--- config.mk ---
export PLATFORM = ihp-sg13g2
export DESIGN_NAME = regfile_dump_reader
export DESIGN_NICKNAME = d
export VERILOG_FILES = /design/src/rtl/regfile_dump_reader.sv
export SDC_FILE = /design/constraint.sdc
export NUM_CORES = 1
export LEC_CHECK = 0
export BUFFER_PORTS_ARGS = -buffer_cell sg13g2_buf_4
export CAP_MARGIN = 20
export CELL_PAD_IN_SITES_DETAIL_PLACEMENT = 0
export CELL_PAD_IN_SITES_GLOBAL_PLACEMENT = 1
export CORE_ASPECT_RATIO = 1.2
export CORE_UTILIZATION = 40
export DETAILED_ROUTE_END_ITERATION = 8
export GPL_ROUTABILITY_DRIVEN = 0
export PLACE_DENSITY_LB_ADDON = 0.1
export SETUP_SLACK_MARGIN = 0.5
export SLEW_MARGIN = 30
export SYNTH_ARGS = -nofsm -noshare
export SYNTH_HDL_FRONTEND = slang
export SYNTH_SLANG_ARGS = --single-unit
--- constraint.sdc ---
create_clock -name clk_i -period 1.65 [get_ports clk_i]
set_input_delay 0.33 -clock clk_i [delete_from_list [all_inputs] [get_ports clk_i]]
set_output_delay 0.33 -clock clk_i [all_outputs]
set_load 0.01 [all_outputs]
--- src/rtl/regfile_dump_reader.sv ---
// Streams a contiguous, inclusive range of register-file entries out over a
// valid/ready beat interface, one register per beat.
module regfile_dump_reader #(
    parameter int unsigned DATA_WIDTH = 64,
    parameter int unsigned ADDR_WIDTH = 5,
    parameter int unsigned REG_DEPTH  = 32
) (
    input  logic                  clk_i,
    input  logic                  arst_ni,
    input  logic                  start_i,
    input  logic                  abort_i,
    input  logic [ADDR_WIDTH-1:0] first_i,
    input  logic [ADDR_WIDTH-1:0] last_i,
    output logic [ADDR_WIDTH-1:0] rf_addr_o,
    input  logic [DATA_WIDTH-1:0] rf_data_i,
    output logic                  dump_valid_o,
    input  logic                  dump_ready_i,
    output logic [DATA_WIDTH-1:0] dump_data_o,
    output logic [ADDR_WIDTH-1:0] dump_addr_o,
    output logic                  dump_last_o,
    output logic                  busy_o,
    output logic                  done_o
);

    localparam logic [ADDR_WIDTH-1:0] TOP_IDX = ADDR_WIDTH'(REG_DEPTH - 1);

    typedef enum logic [1:0] {
        IDLE = 2'd0,
        RUN  = 2'd1,
        DONE = 2'd2
    } state_t;

    state_t                state;
    logic [ADDR_WIDTH-1:0] cnt;
    logic [ADDR_WIDTH-1:0] last_q;
    logic                  issued_all;
    logic                  load_en;
    logic                  at_end;
    logic                  hs_last;

    // The read port always points at the next index to be loaded.
    assign rf_addr_o = cnt;

    assign load_en = (state == RUN) && !issued_all && (!dump_valid_o || dump_ready_i);
    assign at_end  = (cnt == last_q) || (cnt == TOP_IDX);
    assign hs_last = dump_valid_o && dump_ready_i && dump_last_o;

    always_ff @(posedge clk_i or negedge arst_ni) begin
        if (!arst_ni) begin
            state        <= IDLE;
            cnt          <= '0;
            last_q       <= '0;
            issued_all   <= 1'b0;
            dump_valid_o <= 1'b0;
            dump_data_o  <= '0;
            dump_addr_o  <= '0;
            dump_last_o  <= 1'b0;
            busy_o       <= 1'b0;
            done_o       <= 1'b0;
        end else begin
            done_o <= 1'b0;
            case (state)
                IDLE: begin
                    if (start_i) begin
                        last_q     <= last_i;
                        cnt        <= first_i;
                        issued_all <= 1'b0;
                        busy_o     <= 1'b1;
                        // An empty range still produces a completion pulse.
                        if (first_i > last_i) begin
                            state  <= DONE;
                            done_o <= 1'b1;
                        end else begin
                            state <= RUN;
                        end
                    end
                end
                RUN: begin
                    if (abort_i) begin
                        state        <= IDLE;
                        busy_o       <= 1'b0;
                        dump_valid_o <= 1'b0;
                        issued_all   <= 1'b0;
                    end else begin
                        if (load_en) begin
                            dump_data_o  <= rf_data_i;
                            dump_addr_o  <= cnt;
                            dump_last_o  <= at_end;
                            dump_valid_o <= 1'b1;
                            // Counter parks on the final index instead of wrapping.
                            if (at_end) begin
                                issued_all <= 1'b1;
                            end else begin
                                cnt <= cnt + ADDR_WIDTH'(1);
                            end
                        end else if (dump_valid_o && dump_ready_i) begin
                            dump_valid_o <= 1'b0;
                        end
                        if (hs_last) begin
                            state  <= DONE;
                            done_o <= 1'b1;
                        end
                    end
                end
                DONE: begin
                    state      <= IDLE;
                    busy_o     <= 1'b0;
                    issued_all <= 1'b0;
                end
                default: begin
                    state  <= IDLE;
                    busy_o <= 1'b0;
                end
            endcase
        end
    end

endmodule

Yosys cells after proc, flatten, opt, wreduce, memory -nomap -nowiden
Cells that the tools add are included.
Storage, ports and cells
  register bits after elaboration: 86
  output and inout port bits: 78
  word-level logic and storage cells: 70
Operators by class
  $add $sub $neg: 1
  $lt $le $gt $ge: 1
  eq/ne operators: 12
  multiplexer cells: 26
  bitwise gates (word level): 1
  reduce and logical (&&, ||, !) cells: 19
Operator list (count)
  two-way mux 5 bit: 4
  two-way mux 1 bit: 13
  inequality test 2 bit, second input constant: 5
  one-hot mux 5 bit (2 select lines): 1
  inequality test 3 bit, second input constant: 3
  two-way mux 2 bit: 4
  AND reduction 2 bit: 4
  nonzero test 3 bit: 2
  adder 5 x 1 -> 5 bit, second input constant: 1
  equality test 5 bit: 1
  equality test 5 bit, second input constant: 1
  greater-than comparator 5 bit: 1
  AND reduction 5 bit: 1
  logical AND 1 bit: 4
  one-hot mux 1 bit (2 select lines): 2
  one-hot mux 2 bit (2 select lines): 1
  AND reduction 4 bit: 1
  one-hot mux 1 bit (3 select lines): 1
  AND reduction 3 bit: 1
  equality test 2 x 1 -> 1 bit, second input constant: 1
  equality test 2 bit, second input constant: 1
  logical NOT 1 bit: 2
  logical NOT 2 bit: 1
  logical OR 1 bit: 2
  other kinds (2): 2

Longest topological paths before layout
Gate-level depths: netlist of the first run.
  word-level depth: 6
  depth in mapped cells: 6
  gate-level depth less buffers: 5

Worst setup path before layout of the first run
No wires, ideal clock.
  path kind: flip-flop to flip-flop
  from: register state[1]
  to: register cnt[0] (netlist: rf_addr_o[0])
  library setup time: 124 ps
  arrival: 1084 ps
  slack: 442 ps
  cell stages (with the launch flop): 7
  buffers on the path: 1
  path through: dfrbpq_1 > nand2b_2 > or4_1 > buf_4 > a221oi_1 > or3_1 > o21ai_1
On the way
  cells in the longest elaborated chain, start to end: 5
  elaborated cells on any way between the ends: 11
Ends and longest elaborated chain
  start, declared: RTL line 33  | state_t state;
  start signal, assigned: RTL line 50  | state <= IDLE;
  start signal, assigned: RTL line 71  | state <= DONE;
  start signal, assigned: RTL line 74  | state <= RUN;
  equality test 2 x 1 -> 1 bit: RTL line 44, 62
  logical AND 1 bit (2 in series): RTL line 44  | assign load_en = (state == RUN) && !issued_all && (!dump_valid_o || dump_ready_i);
  inequality test 2 bit (no source line)
  AND reduction 5 bit (no source line)
  end signal, assigned: RTL line 66  | cnt <= first_i;
  end signal, assigned: RTL line 94  | cnt <= cnt + ADDR_WIDTH'(1);
  end, declared: RTL line 34  | logic [ADDR_WIDTH-1:0] cnt;
Several ways; a longest one is shown, not always the timed one.
A chain may end at the register's enable or synchronous reset.

Worst setup path after layout of the first run
  from: register state[1]
  to: register cnt[1] (netlist: rf_addr_o[1])
Same word-level chain as after synthesis.

==> impl_metrics.toml, run 1 <==
[status]
outcome = "complete, but fails checks"
violations = "max-fanout violations"

[drt]
viasPerCell = 5.46
antenna_left = 0
vias = 2649
dr.pass1.iters = 4
drt_iter0_drc = 137
drt-wirelength-per-cell_microns = 29.7
routed_wl_microns = 14400
route.detailed.drc = 0

[die]
core_sq_um = 15800
die-area_sq_um = 26500
rows = 36
die_w_microns = 152
start_util_pct = 41.3
die-height_microns = 175
pin_count = 157
tap_cells = 0

[layout]
final_area_sq_um = 9670
layout-drive-gt1-share_pct = 42.1
fin_nets = 551
flow.area_growth_from_synthesis_pct = 47.9
antennaDiodeCount = 0
finish.utilization_pct = 61.1
instances_no_fill = 485

[global_route]
grt_max_degree = 17
grtUsageTotal_pct = 7.69
grt_pass1_vias = 2938
grt-ovfl-total = 0
grt_antenna_before_repair = 0
grt_pass1_wl_microns = 22100

[power]
power_leakage_nw = 471
irDropWorstVdd_mv = 11.6
report.power.total_mw = 8.41
p_per_area_nw_per_um2 = 870

[sta]
finClkSkew_ns = 0.00348
relSlewSlack_pct = 89.5
maxSlewViolCount = 0
finalSetupViolCount = 0
finalWorstSetupSlack_ns = 0.518
fin_hold_ws_ns = 0.180
grt_setup_unrepaired = "yes"
period_share_pct = 68.6
fanout_violations = 1
fin_tns_setup_ns = 0
worst_pin_slew_ns = 0.263
final.min_clock_period_ns = 1.13
fmax_mhz = 883
finalHoldViolations = 0

[yosys]
synth_nets = 344
synthTopCellsByArea = "dfrbpq_1 (64%), mux2_1 (20%), o21ai_1 (2.4%), xor2_1 (1.1%), inv_1 (1.0%)"
synth_ff_type = "dfrbpq_1"
synth_top_area_cell = "dfrbpq_1"
syn_avg_cell_area_sq_um = 24.7
synthTopCellsByCount = "dfrbpq_1 (86), mux2_1 (72), o21ai_1 (17)"
yosysUniqueCellTypes = 29
yosys_warnings = 1
ys_seq_elements = 86
yosysTopAreaCellShare_pct = 64.5
synth_area_sq_um = 6540
yosysSeqAreaShare_pct = 64.5
syn_inst = 265
synth_most_common_cell = "dfrbpq_1"

[clock_tree]
clockRootBuffer = "buf_4"
numCtsBuffers = 17
cts-htree-levels = 4
clock-sinks = 86
clock_latency_ns = 0.34
hold_buffers = 0
cts_tree = "built"
clk_pin_slew_ns = 0.04
clk_path_buf_depth = 2

[worst_setup_path]
critPathTopFamily = "simple AND/OR/NAND/NOR gates"
reg2reg_from = "state[1]"
cp.required_ns = 1.86
crit_chain = "nand2b_2 > buf_2 > or4_1 > a221oi_1 > buf_2 > nor2_2 > o21ai_1"
worst-r2r-setup-slack_ns = 0.52
cpMaxStageDelayCell = "or4_1"
max_stage_delay_ns = 0.22
startpoint = "state[1]"
critPathArrivalTime_ns = 1.34
critPathMaxFanout = 3
start_kind = "flip-flop"
cp.buffers_inverters = 2
worstSetupPathType = "flip-flop to flip-flop"
critPathCaptureType = "flip-flop"
crit_path_frequent_cell = "buf_2"

[placed_design]
place_area_sq_um = 8970
pre_cts_ws_ns = 0.201
place_inst = 441
io_buffer_count = 156
hpwlAfterDp_microns = 11800

[worst_hold_path]
hold_path_class = "input port to flip-flop"
hold_start = "rf_data_i[36]"

[flow_run]
cap_viol_max_count = 0
## state kept, by name (all words and copies together) (netlist names)
| name | flops |
|---|---|
| dump_data_o | 64 |
| dump_addr_o | 5 |
| last_q | 5 |
| rf_addr_o | 5 |
| state | 2 |
| busy_o | 1 |
| done_o | 1 |
| dump_last_o | 1 |
| dump_valid_o | 1 |
| issued_all | 1 |
## repair_timing
item                                    CTS  global route
endpoints found under the setup margin   66            28
setup buffers                             8             4
pin swaps                                 4             3
resized for setup                        17             9
gates cloned                              0             0
endpoints found under the hold margin     0             0
## report_power, final
part / switching (mW) / total (mW) / internal, mW
Combinational: 0.889 / 2.52 / 1.63
Clock: 0.543 / 1.33 / 0.784
Sequential: 0.397 / 4.57 / 4.17
## kinds of logic (layout without fill, tap and decap cells)
kind of cell / count (synthesis) / after routing / share of synthesized area (%)
flops: 86 / 86 / 64.5
compound gates: 35 / 35 / 5.44
xor+xnor: 5 / 5 / 1.11
simple gates: 46 / 46 / 6.77
mux: 72 / 72 / 20.0
buf+inv: 21 / 241 / 2.22
## routing by layer
layer,global-route usage [%],routed length [microns],up-vias
Metal5,0,0,-
Metal4,0,39,0
Metal3,11.8,6180,12
Metal2,20.0,8170,1197
Metal1,-,-,1440
## cell type report
type	instances	area, sq um
clock buffer	22	428
clock inverter	10	54.4
fill	791	6140
inverter	12	65.3
multi-input combinational	158	2190
sequential	86	4220
timing repair buffer	197	2710
## final timing paths
check | end | cells after the start
max in group asynchronous | dump_data_o[14] | 3
hold / removal | dump_data_o[36] | 2
min in group asynchronous | dump_data_o[43] | 1
hold reg to reg | dump_addr_o[3] | 2
setup reg to reg | rf_addr_o[1] | 7
setup / recovery | rf_addr_o[1] | 7
## placed cells by master, fill, tap and decap left out, types with 2 or more instances in the layout
cell type and n:
nor2b_1 6, a21oi_1 7, nor2_1 3, a22oi_1 4, dfrbpq_2 5, nand2b_1 7, mux2_1 72, a21o_1 4
nand2_1 8, nor3_1 5, dfrbpq_1 81, buf_2 10, nand3_1 4, buf_1 26, xor2_1 5, a221oi_1 3
o21ai_1 17, nor3_2 2, buf_8 22, inv_1 22, buf_4 161
## worst reg2reg max path, stage delays in order, from the launching register on
cell and delay [ns]:
dfrbpq_2 0.18, nand2b_2 0.11, buf_2 0.09, or4_1 0.22, a221oi_1 0.13, buf_2 0.14, nor2_2 0.05, o21ai_1 0.09
(Power assumes the default switching activity.)
==> inputs of run 2 (changes only) <==
clock period = 1.14 ns   (was 1.65 ns; I/O delays follow)
==> run 2 against run 1 <==
The flow still finishes with violations (max-fanout violations); flip-flop and latch count stayed put; clock power is 46% higher; via count is 12% higher; utilization is 13 points higher.
==> impl_metrics.toml, run 2 (synthesis results as in run 1) <==
[power]
power_leakage_nw = 409
report.power.total_mw = 14.8
irDropWorstVdd_mv = 14.0
p_per_area_nw_per_um2 = 1270

[drt]
routed_wl_microns = 16400
route.detailed.drc = 0
dr.pass1.iters = 6
vias = 2965
wl_metal2_microns = 9740
wl_metal3_microns = 6600
drt-wirelength-per-cell_microns = 28.5
wl_metal4_microns = 12
drt_iter0_drc = 113
antenna_left = 0
viasPerCell = 5.16

[worst_hold_path]
hold_start = "rf_data_i[46]"
hold_path_class = "input port to flip-flop"
whs_path_depth = 2
whs_endpoint = "dump_data_o[46]"

[placed_design]
pre_cts_ws_ns = -0.0374
hpwlAfterDp_microns = 12200
io_buffer_count = 156
place_inst = 457

[layout]
finish.utilization_pct = 73.7
antennaDiodeCount = 0
largest-register = "dump_data_o"
final_common_cell = "buf_8"
fin_nets = 641
instances_no_fill = 575
largest_reg_flops = 64
flow.area_growth_from_synthesis_pct = 78.2
layout-drive-gt1-share_pct = 52.7
mostFrequentLayoutCells = "buf_8 (108), buf_1 (95), buf_4 (84), dfrbpq_2 (76), mux2_1 (72)"

[global_route]
grt_max_degree = 17
grt_pass1_wl_microns = 24600
grt-ovfl-total = 0
grt_pass1_vias = 3319
grt_antenna_before_repair = 0
grtUsageTotal_pct = 8.44

[sta]
grt_setup_unrepaired = "yes"
final.min_clock_period_ns = 1.10
finalHoldViolations = 0
fin_tns_setup_ns = 0
period_share_pct = 96.1
relSlewSlack_pct = 91.0
fanout_violations = 1
finalSetupViolCount = 0
maxSlewViolCount = 0
worst_pin_slew_ns = 0.225
finalWorstSetupSlack_ns = 0.0444
fmax_mhz = 913
finClkSkew_ns = 0.00291

[status]
outcome = "complete, but fails checks"
violations = "max-fanout violations"

[clock_tree]
clockRootBuffer = "buf_4"
clock-sinks = 86
cts_tree = "built"
clk_pin_slew_ns = 0.04
clk_path_buf_depth = 2
cts-htree-levels = 4
clock_latency_ns = 0.34
numCtsBuffers = 17

[worst_setup_path]
worst_r2r_endpoint = "dump_data_o[39]"
worst-r2r-setup-slack_ns = 0.04
cp.required_ns = 1.36
critPathArrivalTime_ns = 1.32
critPathMaxFanout = 8
startpoint = "state[1]"
worstSetupPathType = "flip-flop to flip-flop"
reg2reg_from = "state[1]"
critPathCaptureType = "flip-flop"
r2r_cells = 6
start_kind = "flip-flop"

[flow_run]
cap_viol_max_count = 0

[die]
tap_cells = 0
rows = 36
die-height_microns = 175
die_w_microns = 152
pin_count = 157
core_sq_um = 15800
die-area_sq_um = 26500
start_util_pct = 41.3
run 2: where the power goes:
group | switching [mW] | total, mW | internal, mW
clock | 0.806 | 1.94 | 1.13
sequential | 0.734 | 7.01 | 6.27
combinational | 1.65 | 5.81 | 4.17
run 2: per-layer routing:
layer	vias up	GRT usage (%)	share of wire [%]
Metal1	1623	-	-
Metal5	-	0	0
Metal3	13	12.5	40
Metal2	1329	22.6	60
Metal4	0	0	0.073
run 2: timing repair:
action	CTS	global route
setup buffers	70	16
hold buffers	0	0
endpoints found under the setup margin	163	164
pin swaps	5	4
resized for setup	185	32
run 2: worst max-delay path by stage:
stage | end | slack [ns] | depth (start not counted)
5_1_grt | rf_addr_o[3] | -0.02 | 6
4_1_cts | rf_addr_o[3] | 0.05 | 6
6_report | dump_data_o[39] | 0.04 | 6
3_3_place_gp | dump_data_o[18] | -0.003 | 6
3_5_place_dp | dump_data_o[6] | -0.04 | 6
2_1_floorplan | rf_addr_o[0] | -0.03 | 6
run 2: through the flow:
stage,hold slack [ns],cell area [sq um]
6_report,0.0778,11600
5_1_grt,0.0418,11600
4_1_cts,0.0593,11200
3_5_place_dp,0.279,9140
3_3_place_gp,0.276,9140
2_1_floorplan,0.264,6720
run 2: cell type report:
class / count / area [sq um]
clock buffers: 22 / 428
clock inverters: 10 / 54.4
fillers: 620 / 4160
inverters: 12 / 78.0
multi-input cells: 158 / 2210
flip-flops and latches: 86 / 4350
repair buffers: 287 / 4520
run 2: worst max-delay path: stages, from the launching register on:
cell,delay (ns)
dfrbpq_2,0.18
nand2b_2,0.12
nor4_2,0.20
buf_2,0.15
buf_16,0.10
buf_16,0.08
mux2_1,0.16
==> inputs of run 3 (changes only) <==
PLACE_DENSITY = 0.93   (was default)
PLACE_DENSITY_LB_ADDON = default   (was 0.1)
==> run 3 against run 2 <==
The flow still finishes with violations (max-fanout violations); critical endpoint is now dump_data_o[20]; worst setup slack improved by 0.013 ns; maximum frequency rose by 1.2%; via count up 7.7%; critical path depth stayed put; flip-flop and latch count stayed put; utilization rose by 1.1 points; first-iteration DRC count rose by 75%; largest power group unchanged; clock-buffer cell count down 1; sequential share of layout area decreased by 0.57 points; clock power about the same.
==> impl_metrics.toml, run 3 (synthesis results as in run 1) <==
[status]
outcome = "complete, but fails checks"
violations = "max-fanout violations"

[layout]
finish.utilization_pct = 74.8
largest_reg_flops = 64
fin_nets = 653
instances_no_fill = 586
flow.area_growth_from_synthesis_pct = 80.9
antennaDiodeCount = 0
layout-drive-gt1-share_pct = 51.5
n_fill_cell = 586
final_common_cell = "buf_1"
mostFrequentLayoutCells = "buf_1 (110), buf_8 (105), buf_4 (83), dfrbpq_2 (76), mux2_1 (72)"
largest-register = "dump_data_o"
final_area_sq_um = 11800

[placed_design]
io_buffer_count = 156
pre_cts_ws_ns = -0.0555
place_area_sq_um = 9160
place_inst = 452
hpwlAfterDp_microns = 12300

[drt]
route.detailed.drc = 0
dr.pass1.iters = 4
wl_metal3_microns = 6570
drt_iter0_drc = 198
antenna_left = 0
wl_metal2_microns = 11500
vias = 3193
viasPerCell = 5.45
routed_wl_microns = 18400
wl_metal4_microns = 356
drt-wirelength-per-cell_microns = 31.4

[power]
report.power.total_mw = 15.2
seq_power_share_pct = 46.5
irDropWorstVdd_mv = 12.1
switchingPower_mw = 3.45
swShare_pct = 22.7
power_leakage_nw = 406
p_comb_share_pct = 40.7
p_per_area_nw_per_um2 = 1280
intPower_mw = 11.7
clockPowerShare_pct = 12.8

[sta]
finalWorstSetupSlack_ns = 0.0570
finClkSkew_ns = 0.00660
period_share_pct = 95.0
fanout_violations = 1
grt_setup_unrepaired = "yes"
fin_hold_ws_ns = 0.0769
finalSetupViolCount = 0
fmax_mhz = 923
final.min_clock_period_ns = 1.08
fin_tns_setup_ns = 0
maxSlewViolCount = 0
finalHoldViolations = 0
relSlewSlack_pct = 90.4
worst_pin_slew_ns = 0.241

[clock_tree]
numCtsBuffers = 17
cts-htree-levels = 4
clock-sinks = 86
clk_pin_slew_ns = 0.04
clock_latency_ns = 0.34
clockRootBuffer = "buf_4"
cts_tree = "built"
hold_buffers = 0
clk_path_buf_depth = 2

[worst_setup_path]
critPathTopFamily = "buffers and inverters"
critPathCaptureType = "flip-flop"
worstSetupPathType = "flip-flop to flip-flop"
crit_chain = "nand2b_2 > nor4_2 > buf_2 > buf_16 > buf_16 > mux2_1"
critPathMaxFanout = 8
critPathArrivalTime_ns = 1.30
max_stage_delay_ns = 0.18
cp.required_ns = 1.36
worst-r2r-setup-slack_ns = 0.06
crit_path_frequent_cell = "buf_16"
cpMaxStageDelayCell = "dfrbpq_2"
worst_r2r_endpoint = "dump_data_o[20]"
cp.buffers_inverters = 3
reg2reg_from = "state[1]"
r2r_cells = 6
start_kind = "flip-flop"

[worst_hold_path]
hold_path_class = "input port to flip-flop"
whs_endpoint = "dump_data_o[33]"
hold_start = "rf_data_i[33]"
whs_path_depth = 2

[die]
die_w_microns = 152
tap_cells = 0
die-area_sq_um = 26500
die-height_microns = 175
core_sq_um = 15800
rows = 36
pin_count = 157
start_util_pct = 41.3

[flow_run]
cap_viol_max_count = 0

[global_route]
grt_pass1_vias = 3346
grt_pass1_wl_microns = 26500
grtUsageTotal_pct = 9.11
grt-ovfl-total = 0
grt_max_degree = 17
grt_antenna_before_repair = 0
==> run 3: cell types whose count changed in the layout (fill, tap and decap cells not counted), sizes merged <==
cell | before | now
buf | 309 | 320
==> run 3: layer usage <==
metal | vias up | share of wire, % | GRT usage (%)
Metal5 | - | 0 | 0
Metal4 | 0 | 1.9 | 0.0862
Metal3 | 58 | 36 | 11.8
Metal2 | 1486 | 62 | 26.5
Metal1 | 1649 | - | -
==> run 3: worst max-delay path by stage <==
stage                             from  slack, ns               to  cells past startpoint
after floorplan               state[1]      -0.03     rf_addr_o[0]                      6
after global placement    dump_ready_i      -0.02  dump_data_o[54]                      6
after detailed placement  dump_ready_i      -0.06  dump_data_o[56]                      6
after CTS                     state[1]       0.06   dump_data_o[9]                      6
after global routing          state[1]      -0.02   dump_data_o[6]                      6
final                         state[1]       0.06  dump_data_o[20]                      6
==> run 3: what timing repair did <==
item / in CTS / in global routing
endpoints found under the setup margin: 163 / 164
endpoints found under the hold margin: 0 / 0
resized for setup: 185 / 32
setup buffers: 74 / 29
pin swaps: 12 / 7
==> run 3: cell type report <==
| class | instances | area, sq um | share of cell area [%] |
|---|---|---|---|
| multi-input combinational | 158 | 2220 | 18.8 |
| timing repair buffer | 299 | 4690 | 39.7 |
| sequential | 86 | 4350 | 36.8 |
| inverter | 12 | 78.0 | 0.660 |
| clock inverter | 10 | 54.4 | 0.460 |
| clock buffer | 21 | 421 | 3.56 |
==> run 3: power by group through the flow <==
stage	Combinational [mW]	Clock (mW)	Sequential, mW
floorplan	1.28	0	6.79
finish	6.18	1.94	7.05
detailed placement	3.67	0	6.69
global placement	3.60	0	6.65
CTS	5.66	1.94	6.98
global route	6.55	2.09	7.16
